===== config.mk =====
export PLATFORM = ihp-sg13g2
export DESIGN_NAME = sm3_perm_pipe
export DESIGN_NICKNAME = d
export VERILOG_FILES = /design/src/rtl/sm3_perm_pkg.sv /design/src/rtl/sm3_perm_lane.sv /design/src/rtl/sm3_perm_pipe.sv
export SDC_FILE = /design/constraint.sdc
export NUM_CORES = 1
export LEC_CHECK = 0
export BUFFER_PORTS_ARGS = -buffer_cell sg13g2_buf_2
export CAP_MARGIN = 5
export CELL_PAD_IN_SITES_DETAIL_PLACEMENT = 0
export CELL_PAD_IN_SITES_GLOBAL_PLACEMENT = 1
export CORE_MARGIN = 25
export CORE_UTILIZATION = 35
export DETAILED_ROUTE_END_ITERATION = 10
export PLACE_DENSITY = 0.68
export SLEW_MARGIN = 20
export SYNTH_ARGS = -nofsm -noshare
export SYNTH_HDL_FRONTEND = slang
export SYNTH_SLANG_ARGS = --single-unit

===== constraint.sdc =====
create_clock -name clk_i -period 9.9 [get_ports clk_i]
set_input_delay 1.98 -clock clk_i [delete_from_list [all_inputs] [get_ports clk_i]]
set_output_delay 1.98 -clock clk_i [all_outputs]
set_load 0.1 [all_outputs]

===== src/rtl/sm3_perm_pkg.sv =====
// Shared types and helpers for the pipelined SM3 permutation unit.
package sm3_perm_pkg;

  localparam int unsigned LANE_W     = 32;
  localparam int unsigned STAGES_MIN = 1;
  localparam int unsigned STAGES_MAX = 4;

  typedef enum logic [1:0] {
    OP_P0 = 2'd0,
    OP_P1 = 2'd1,
    OP_L  = 2'd2,
    OP_LP = 2'd3
  } op_e;

  function automatic logic [LANE_W-1:0] rol32(input logic [LANE_W-1:0] x, input int unsigned n);
    return (x << n) | (x >> (LANE_W - n));
  endfunction

endpackage


===== src/rtl/sm3_perm_lane.sv =====
// Combinational 32-bit lane: SM3 P0/P1, plus SM4 L/L' when SM3_PERM_SM4_LINEAR_EN is defined.
module sm3_perm_lane
  import sm3_perm_pkg::*;
(
  input  logic [1:0]  op_i,
  input  logic [31:0] x_i,
  output logic [31:0] y_o
);

  always_comb begin
    y_o = '0;
    case (op_e'(op_i))
      OP_P0: y_o = x_i ^ rol32(x_i, 9) ^ rol32(x_i, 17);
      OP_P1: y_o = x_i ^ rol32(x_i, 15) ^ rol32(x_i, 23);
`ifdef SM3_PERM_SM4_LINEAR_EN
      OP_L:  y_o = x_i ^ rol32(x_i, 2) ^ rol32(x_i, 10) ^ rol32(x_i, 18) ^ rol32(x_i, 24);
      OP_LP: y_o = x_i ^ rol32(x_i, 13) ^ rol32(x_i, 23);
`endif
      default: y_o = '0;
    endcase
  end

endmodule


===== src/rtl/sm3_perm_pipe.sv =====
// Pipelined SIMD SM3 P0/P1 functional unit with valid/ready backpressure and flush.
// Optional SM4 L/L' ops enabled by defining SM3_PERM_SM4_LINEAR_EN.
module sm3_perm_pipe
  import sm3_perm_pkg::*;
#(
  parameter int unsigned XLEN          = 64,
  parameter int unsigned TRANS_ID_BITS = 3,
  parameter int unsigned STAGES        = 2
) (
  input  logic                     clk_i,
  input  logic                     rst_i,
  input  logic                     valid_i,
  output logic                     ready_o,
  input  logic [TRANS_ID_BITS-1:0] trans_id_i,
  input  logic [1:0]               op_i,
  input  logic                     simd_i,
  input  logic [XLEN-1:0]          operand_i,
  input  logic                     flush_i,
  output logic                     valid_o,
  input  logic                     ready_i,
  output logic [XLEN-1:0]          result_o,
  output logic [TRANS_ID_BITS-1:0] trans_id_o,
  output logic                     busy_o
);

  localparam int unsigned LANES = XLEN / LANE_W;

  logic [XLEN-1:0]          lane_res;
  logic [STAGES-1:0]        v_q, v_d, en;
  logic [XLEN-1:0]          res_q [STAGES];
  logic [TRANS_ID_BITS-1:0] id_q  [STAGES];
  logic                     accept;

  for (genvar g = 0; g < LANES; g++) begin : g_lane
    logic [LANE_W-1:0] y;
    sm3_perm_lane u_lane (
      .op_i (op_i),
      .x_i  (operand_i[g*LANE_W +: LANE_W]),
      .y_o  (y)
    );
    // Upper lanes only contribute in SIMD mode; lane 0 always does.
    if (g == 0) begin : g_lo
      assign lane_res[LANE_W-1:0] = y;
    end else begin : g_hi
      assign lane_res[g*LANE_W +: LANE_W] = simd_i ? y : '0;
    end
  end

  // en[k]: stage k may capture this cycle (empty, or its content moves on).
  always_comb begin
    en = '0;
    en[STAGES-1] = ~v_q[STAGES-1] | ready_i;
    for (int unsigned i = STAGES - 1; i > 0; i--) begin
      en[i-1] = ~v_q[i-1] | en[i];
    end
  end

  assign ready_o = en[0];
  assign accept  = valid_i & en[0] & ~flush_i;

  always_comb begin
    v_d = v_q;
    if (en[0]) v_d[0] = accept;
    for (int unsigned i = 1; i < STAGES; i++) begin
      if (en[i]) v_d[i] = v_q[i-1];
    end
    if (flush_i) v_d = '0;
  end

  always_ff @(posedge clk_i or posedge rst_i) begin
    if (rst_i) begin
      v_q <= '0;
      for (int unsigned i = 0; i < STAGES; i++) begin
        res_q[i] <= '0;
        id_q[i]  <= '0;
      end
    end else begin
      v_q <= v_d;
      if (accept) begin
        res_q[0] <= lane_res;
        id_q[0]  <= trans_id_i;
      end
      for (int unsigned i = 1; i < STAGES; i++) begin
        if (en[i] && v_q[i-1]) begin
          res_q[i] <= res_q[i-1];
          id_q[i]  <= id_q[i-1];
        end
      end
    end
  end

  assign valid_o    = v_q[STAGES-1];
  assign result_o   = res_q[STAGES-1];
  assign trans_id_o = id_q[STAGES-1];
  assign busy_o     = |v_q;

endmodule


==> results of run 1 <==
## sequential cells by signal, summed over array words and instances (netlist names)
register	flops
res_q	64
id_q	3
v_q	2
result_o	64
trans_id_o	3
## cell families (layout without fill, tap and decap cells)
family | count (synthesis) | count (layout) | synth area share
and+or+nand+nor | 75 | 75 | 0.0423
AOI/OAI and AO/OA | 98 | 98 | 0.0697
muxes | 102 | 102 | 0.137
xor gates and xnor gates | 163 | 163 | 0.174
buffers and inverters | 110 | 265 | 0.0854
DFF | 136 | 136 | 0.491
## stage by stage
step                power [mW]   util  instance area (um^2)
detailed placement        1.27  0.374                 14200
global placement          1.27  0.374                 14200
floorplan                 1.20      -                 13600
CTS                       1.96  0.415                 15700
global route              2.01  0.415                 15700
finish                    1.94  0.415                 15700
## metal layers
layer | routed length, um | part of all wire | track usage
Metal5 | 0 | 0 | 0
Metal4 | 317 | 0.011 | 0
Metal3 | 13300 | 0.48 | 0.103
Metal2 | 14300 | 0.51 | 0.143
## final cells by class
cell class	instances	area (um^2)	area share
clock buffers	49	1500	0.0957
clock inverters	8	43.5	0.00277
inverters	3	16.3	0.00104
multi-input cells	438	5740	0.365
flip-flops and latches	136	6660	0.424
repair buffers	205	1750	0.111
## layout by cell type (no fill, tap or decap), drive strengths merged
cell / netlist / routed
buf: 107 / 254
dfrbpq: 136 / 136
xnor2: 131 / 131
mux2: 102 / 102
nand2: 67 / 67
o21ai: 64 / 64
xor2: 32 / 32
a22oi: 32 / 32
inv: 3 / 11
nor2b: 2 / 2
a21oi: 2 / 2
nand2b: 2 / 2
nand3b: 1 / 1
and2: 1 / 1
or2: 1 / 1
nor2: 1 / 1
## power by group through the flow
stage / clock network [mW] / logic [mW] / registers (mW)
2_1_floorplan: 0 / 0.319 / 0.883
3_3_place_gp: 0 / 0.380 / 0.892
3_5_place_dp: 0 / 0.382 / 0.893
4_1_cts: 0.691 / 0.382 / 0.888
5_1_grt: 0.721 / 0.400 / 0.893
6_report: 0.682 / 0.378 / 0.885
## how the worst min path moves through the flow
stage	to	slack (ps)	depth (start not counted)
finish	res_q[76]	280	2
global route	result_o[32]	210	1
CTS	res_q[76]	280	2
detailed placement	res_q[76]	280	2
global placement	res_q[108]	270	2
floorplan	res_q[64]	260	2
## worst reg2reg max path, stage by stage (launching register included)
cell and delay (ps):
dfrbpq_1 200, nand2b_1 80, nand2_1 170, buf_1 230, buf_1 240, buf_1 270, mux2_1 210
==> metrics.csv, run 1 <==
metric,value,unit
core area,37800,um^2
Post-CTS Hold Buffers,0,
Max Slew Vio Count,0,
Root Driver,buf_8,
Vias/cell,5.89,
Reg-to-Reg End,result_o[28],
failing checks,max-fanout violations,
vias in the first global route,5544,
crit-path cells,buf_2 -> nand3b_1 -> buf_2,
CP dominant cell by count,buf_2,
CP startpoint kind,input pin,
vias,4944,
Total Nets Final,908,
status,finished with violations,
"Seq/Total Area, Yosys",0.491,
Synth top area share,0.491,
synthesized net count,759,
"Req. time, crit path",7920,ps
FMAX,226,MHz
minimum clock period,4420,ps
Worst Path Arrival,2440,ps
CTS tree,done,
Synth Warn #,1,
mapped cell area,13600,um^2
routed wire length,27900,um
Slew HR,0.870,
ratio of cells with drive above 1 in the final layout,0.237,
Worst R2R Path Depth,6,
"reg-to-reg slack, setup",8370,ps
deepest clock path buffer count,3,
number of buffers created by CTS,49,
dominant cell type by area after synthesis,dfrbpq_1,
Fill cells,2294,
top-count cell post-synth,dfrbpq_1,
Pre-antenna DRT Iters,4,
placed insts,782,
clock share of power,0.351,
total I/O pin count,145,
CP max FO,4,
Layout area overhead,15.9,%
WP buf/inv,2,
fin worst setup slack,5480,ps
row cnt,51,
final hold violation count,0,
commonest cells in the netlist,"dfrbpq_1 (136), xnor2_1 (131), mux2_1 (99), buf_1 (71), nand2_1 (66)",
"non-filler cells, final",839,
Combinational Power Share,0.194,
first-pass GRT wire length,41500,um
hold path startpoint,res_q[76],
hpwl dp,22700,um
clk_skew,23.6,ps
worst slack at placement,5490,ps
total grt overflow,0,
n_taps,0,
Max rail drop VDD,0.00182,V
pin count of the biggest net entering global routing,17,
starting density of the core,0.358,
crit path to,ready_o,
CTS Sinks,136,
total track usage,0.0606,
synth top area cells,"dfrbpq_1 (49%), xnor2_1 (14%), mux2_1 (13%)",
max-fanout violation count,1,
Critical Path Stages,3,
CP top delay family,buffers and inverters,
NetSw,0.495,mW
IO Port Bufs,144,
RSZ-0062 raised after global routing,false,
worst hold slack,277,ps
Critical Path End Type,primary output,
CTS HTree Levels,5,
# DRC,0,
prevailing post-synth register cell,dfrbpq_1,
ANT nets after route,0,
final period utilization,0.446,
Syn Inst Count,684,
WL/cell,33.3,um
#FFs+latches synth,136,
postcts setup bufs,0,
largest stage delay on the critical path,240,ps
gpl congestion,0.567,
part of the power in registers,0.455,
"Avg Cell Area, Syn",19.8,um^2
setup violators final,0,
# diodes,0,
Hold Path Class,reg2reg,
Crit-path slowest cell,buf_2,
critical path type,in2out,
initial antenna violation count,0,
Net Sw Frac,0.254,
RR Startpoint,v_q[1],
initial DRC count,164,
Pwr Density,124,nW/um^2
total of max-cap violations,0,
slew at the pin closest to its max-slew limit,326,ps
die area,60900,um^2
"Clk Latency, worst-skew pair",380,ps
width of the die,247,um
count of unique library cells instantiated by Yosys,23,
setup TNS,0,ps
clk slew on worst S/H paths,20,ps
internal power,1.45,mW
static leakage,1490,nW
crit path launch,ready_i,
Resized Gates After CTS,0,
Die Y-Extent,247,um
(Power assumes the default switching activity.)
==> run 2, diff against run 1 <==
Clock period 9.9 ns to 4.1 ns, I/O delays scaled along.
==> metrics.csv, run 2 (synthesis gave the netlist of run 1 again) <==
metric,value,unit,change
status,finished with violations,,
failing checks,max-fanout violations,,
Max Slew Vio Count,0,,unchanged
DR WL Metal4,233,um,-26%
max-fanout violation count,1,,unchanged
worst hold slack,279,ps,+1.77 ps
Util after Layout,0.416,,+0.000576
total grt overflow,0,,unchanged
worst slack at placement,1890,ps,-3590 ps
"Clk Latency, worst-skew pair",370,ps,about the same
CP startpoint kind,input pin,,
gpl congestion,0.567,,unchanged
starting density of the core,0.358,,unchanged
Die Y-Extent,247,um,unchanged
Max rail drop VDD,0.00495,V,+170%
total I/O pin count,145,,unchanged
Fill cells,2278,,-0.70%
CP max FO,4,,unchanged
number of buffers created by CTS,49,,unchanged
setup violators final,0,,unchanged
Metal2 WL,14600,um,+1.7%
vias in the first global route,5547,,+0.054%
final hold violation count,0,,unchanged
FMAX,477,MHz,
RSZ-0062 raised after global routing,false,,
routed length on Metal3,13400,um,+0.85%
slew at the pin closest to its max-slew limit,243,ps,-83.3 ps
CTS Sinks,136,,unchanged
# diodes,0,,unchanged
hpwl dp,23100,um,+1.5%
Layout area overhead,16.1,%,
WP buf/inv,2,,unchanged
CTS HTree Levels,5,,unchanged
fin worst setup slack,2000,ps,-3480 ps
ANT nets after route,0,,unchanged
clk_skew,9.94,ps,-13.6 ps
total of max-cap violations,0,,unchanged
Critical Path End Type,primary output,,
Worst Path Arrival,1280,ps,-1160 ps
width of the die,247,um,unchanged
DR top layer,Metal4,,
Total Nets Final,911,,+0.33%
clk slew on worst S/H paths,20,ps,about the same
Slew HR,0.903,,+0.0332
ratio of cells with drive above 1 in the final layout,0.236,,-0.000845
routed wire length,28200,um,+0.97%
total track usage,0.0607,,+0.000140
Pwr Density,299,nW/um^2,+140%
"commonest non-fill, non-tap cells in the layout","buf_2 (144), dfrbpq_1 (136), xnor2_1 (131)",,
Resized Gates After CTS,0,,unchanged
Crit-path slowest cell,buf_2,,
"Req. time, crit path",3280,ps,-4640 ps
WL/cell,33.5,um,+0.61%
"most common cell after layout, fill and taps aside",buf_2,,
die area,60900,um^2,unchanged
IO Port Bufs,144,,unchanged
# DRC,0,,unchanged
minimum clock period,2100,ps,
static leakage,1490,nW,+0.10%
initial DRC count,229,,+40%
deepest clock path buffer count,3,,unchanged
crit-path cells,buf_2 -> nand3b_1 -> buf_2,,
Seq. cell area,6660,um^2,unchanged
setup TNS,0,ps,unchanged
critical path type,in2out,,
vias,4939,,-0.10%
Multi-input gate area,5740,um^2,unchanged
CP top delay family,buffers and inverters,,
Root Driver,buf_8,,
n_taps,0,,unchanged
row cnt,51,,unchanged
CTS tree,done,,
Hold Path Class,reg2reg,,
pin count of the biggest net entering global routing,17,,unchanged
Post-CTS Hold Buffers,0,,unchanged
Vias/cell,5.87,,-0.46%
largest stage delay on the critical path,240,ps,about the same
core area,37800,um^2,unchanged
first-pass GRT wire length,41200,um,-0.61%
CP dominant cell by count,buf_2,,
Pre-antenna DRT Iters,4,,unchanged
final period utilization,0.511,,
postcts setup bufs,0,,unchanged
Pwr Total,4.71,mW,+140%
initial antenna violation count,0,,unchanged
-- run 2: changes by cell type in the layout (fill, tap and decap cells not counted) --
| cell | delta |
|---|---|
| buf_1 | +3 |
-- run 2: final timing paths --
path	startpoint	end	slack [ps]	cells past startpoint
setup / recovery	ready_i	ready_o	2000	3
hold / removal	res_q[90]	res_q[90]	280	2
setup reg to reg	v_q[1]	res_q[103]	2600	8
hold reg to reg	res_q[90]	res_q[90]	280	2
max in group asynchronous	rst_i	result_o[20]	2410	6
min in group asynchronous	rst_i	result_o[10]	960	3
-- run 2: area by class of cell --
class / count / share of cell area
Inverter: 3 / 0.00104
Clock buffer: 49 / 0.0956
Clock inverter: 8 / 0.00277
Timing Repair Buffer: 208 / 0.113
Sequential cell: 136 / 0.423
Multi-Input combinational cell: 438 / 0.365
-- run 2: routing by layer --
metal | up-vias | global-route usage
Metal1 | 2650 | -
Metal2 | 2259 | 0.140
Metal3 | 30 | 0.105
Metal4 | 0 | 0.000775
Metal5 | - | 0
-- run 2: stage by stage --
stage | std cells | area, um^2
after floorplan | 684 | 13600
after global placement | 785 | 14200
after detailed placement | 785 | 14200
after CTS | 842 | 15700
after global routing | 842 | 15700
final | 842 | 15700
-- run 2: worst register-to-register path: stages, from the launching register on --
cell	delay (ps)
dfrbpq_1	210
nand3b_1	160
nand2_1	120
buf_1	180
buf_1	190
buf_1	190
buf_1	200
nand2_1	90
o21ai_1	40
-- run 2: power breakdown --
group          total, mW  switching [mW]  internal [mW]
Clock               1.65           0.491           1.16
Sequential          2.14          0.0735           2.07
Combinational      0.915           0.644          0.271
==> run 3, diff against run 2 <==
Settings changed: ABC_AREA set to 1, PLACE_DENSITY 0.68 to 0.7.
Clock period 4.1 ns to 2 ns, I/O delays scaled along.
==> metrics.csv, run 3 <==
metric,value,unit,change
commonest cells in the netlist,"nand2_1 (516), nand3_1 (214), dfrbpq_1 (136), mux2_1 (70), buf_1 (69)",,
failing checks,max-fanout violations,,
CP max FO,4,,unchanged
"reg-to-reg slack, setup",700,ps,-1900 ps
starting density of the core,0.360,,+0.00125
RSZ-0062 raised after global routing,false,,
static leakage,1860,nW,+25%
synth top area cells,"dfrbpq_1 (39%), nand2_1 (22%), nand3_1 (11%)",,
WP buf/inv,1,,-1
routed length on Metal3,20000,um,+49%
prevailing post-synth register cell,dfrbpq_1,,
Synth Warn #,1,,unchanged
deepest clock path buffer count,3,,unchanged
pin count of the biggest net entering global routing,17,,unchanged
die area,73200,um^2,+20%
hpwl dp,32200,um,+39%
Vias/cell,5.64,,-3.8%
setup violators final,0,,unchanged
worst hold slack,166,ps,-112 ps
WL/cell,27.9,um,-17%
# diodes,0,,unchanged
fin worst setup slack,645,ps,-1360 ps
dominant cell type by area after synthesis,dfrbpq_1,,
crit-path cells,nand3_1 -> buf_2,,
postcts setup bufs,0,,unchanged
worst slack at placement,391,ps,-1500 ps
"non-filler cells, final",1412,,+68%
number of buffers created by CTS,49,,unchanged
synthesized net count,1350,,+78%
gpl congestion,0.522,,-7.9%
Root Driver,buf_8,,
IO Port Bufs,144,,unchanged
Layout area overhead,11.7,%,
first-pass GRT wire length,59400,um,+44%
Metal2 WL,19300,um,+32%
CTS HTree Levels,5,,unchanged
"Seq/Total Area, Yosys",0.391,,-0.100
slew at the pin closest to its max-slew limit,319,ps,+76.2 ps
final hold violation count,0,,unchanged
total track usage,0.0706,,+0.00991
mapped cell area,17000,um^2,+26%
Max Slew Vio Count,0,,unchanged
ANT nets after route,0,,unchanged
total I/O pin count,145,,unchanged
"most common cell after layout, fill and taps aside",nand2_1,,
routed wire length,39500,um,+40%
CP top delay family,buffers and inverters,,
Slew HR,0.873,,-0.0304
initial DRC count,328,,+43%
#FFs+latches synth,136,,unchanged
total of max-cap violations,0,,unchanged
FMAX,738,MHz,
top-count cell post-synth,nand2_1,,
"Req. time, crit path",1600,ps,-1680 ps
Crit-path slowest cell,buf_2,,
initial antenna violation count,0,,unchanged
critical path type,reg2out,,
Fill cells,3079,,+35%
CTS Sinks,136,,unchanged
Critical Path End Type,primary output,,
"Clk Latency, worst-skew pair",370,ps,about the same
core area,47400,um^2,+25%
Max rail drop VDD,0.0120,V,+140%
max-fanout violation count,1,,unchanged
# DRC,0,,unchanged
Resized Gates After CTS,0,,unchanged
clk slew on worst S/H paths,20,ps,about the same
Pre-antenna DRT Iters,4,,unchanged
placed insts,1355,,+73%
width of the die,271,um,+9.6%
clk_skew,14.3,ps,+4.33 ps
Syn Inst Count,1275,,+86%
n_taps,0,,unchanged
total grt overflow,0,,unchanged
largest stage delay on the critical path,240,ps,about the same
Pwr Density,512,nW/um^2,+71%
"commonest non-fill, non-tap cells in the layout","nand2_1 (516), nand3_1 (214), buf_2 (153)",,
Post-CTS Hold Buffers,0,,unchanged
CTS tree,done,,
final period utilization,0.677,,
vias in the first global route,8684,,+57%
Hold Path Class,in2reg,,
Worst Path Arrival,950,ps,-330 ps
Synth top area share,0.391,,-0.100
CP startpoint kind,flip-flop,,
Total Nets Final,1481,,+63%
vias,7968,,+61%
Die Y-Extent,271,um,+9.6%
minimum clock period,1350,ps,
status,finished with violations,,
DR WL Metal4,241,um,+3.4%
ratio of cells with drive above 1 in the final layout,0.193,,-0.0437
row cnt,57,,+12%
count of unique library cells instantiated by Yosys,22,,-4.3%
"Avg Cell Area, Syn",13.4,um^2,-33%
[run 3: cell types whose count changed in the layout (fill, tap and decap cells not counted), sizes merged, moves of 5 or more]
cell	change
xor2	-5
o21ai	-63
buf	+22
xnor2	-104
a22oi	-32
mux2	-32
inv	+65
nand2	+509
nand3	+214
[run 3: area by class of cell]
type	count	area (um^2)	share of cell area
clock buffers	49	1500	0.0790
repair buffers	230	1970	0.104
inverters	68	386	0.0203
flip-flops and latches	136	6660	0.350
multi-input cells	921	8460	0.445
clock inverters	8	43.5	0.00229
[run 3: kinds of logic (layout without fill, tap and decap cells)]
group	count (synthesis)	in the layout	share of synthesized area
flip-flops	136	136	0.391
AO/OA/AOI/OAI	2	2	0.00107
AND/OR/NAND/NOR	795	795	0.375
buffers and inverters	218	355	0.112
XOR/XNOR	54	54	0.0460
multiplexers	70	70	0.0746
[run 3: report_power, final]
part / switching, mW / internal (mW)
sequential: 0.148 / 4.23
combinational: 1.47 / 0.545
clock: 0.973 / 2.38
total: 2.59 / 7.15
[run 3: final timing paths]
check / startpoint / depth (start not counted) / end
max: v_q[1] / 2 / ready_o
min reg2reg: res_q[83] / 2 / res_q[83]
max in group asynchronous: rst_i / 5 / result_o[1]
min: flush_i / 2 / v_q[1]
min in group asynchronous: rst_i / 2 / res_q[120]
max reg2reg: v_q[1] / 7 / res_q[110]
[run 3: metrics by stage]
| step | power (mW) | setup TNS, ps | instance area (um^2) | util |
|---|---|---|---|---|
| final | 9.75 | 0 | 19000 | 0.402 |
| after global routing | 10.1 | 0 | 19000 | 0.402 |
| after CTS | 9.81 | 0 | 19000 | 0.402 |
| after detailed placement | 6.44 | 0 | 17500 | 0.369 |
| after global placement | 6.43 | 0 | 17500 | 0.369 |
| after floorplan | 6.06 | -1270 | 17000 | - |
[run 3: routing by layer]
metal | part of all wire | vias up | track usage
Metal4 | 0.0061 | 4 | 0
Metal3 | 0.51 | 69 | 0.130
Metal1 | - | 4349 | -
Metal2 | 0.49 | 3546 | 0.154
Metal5 | 0.00028 | - | 0
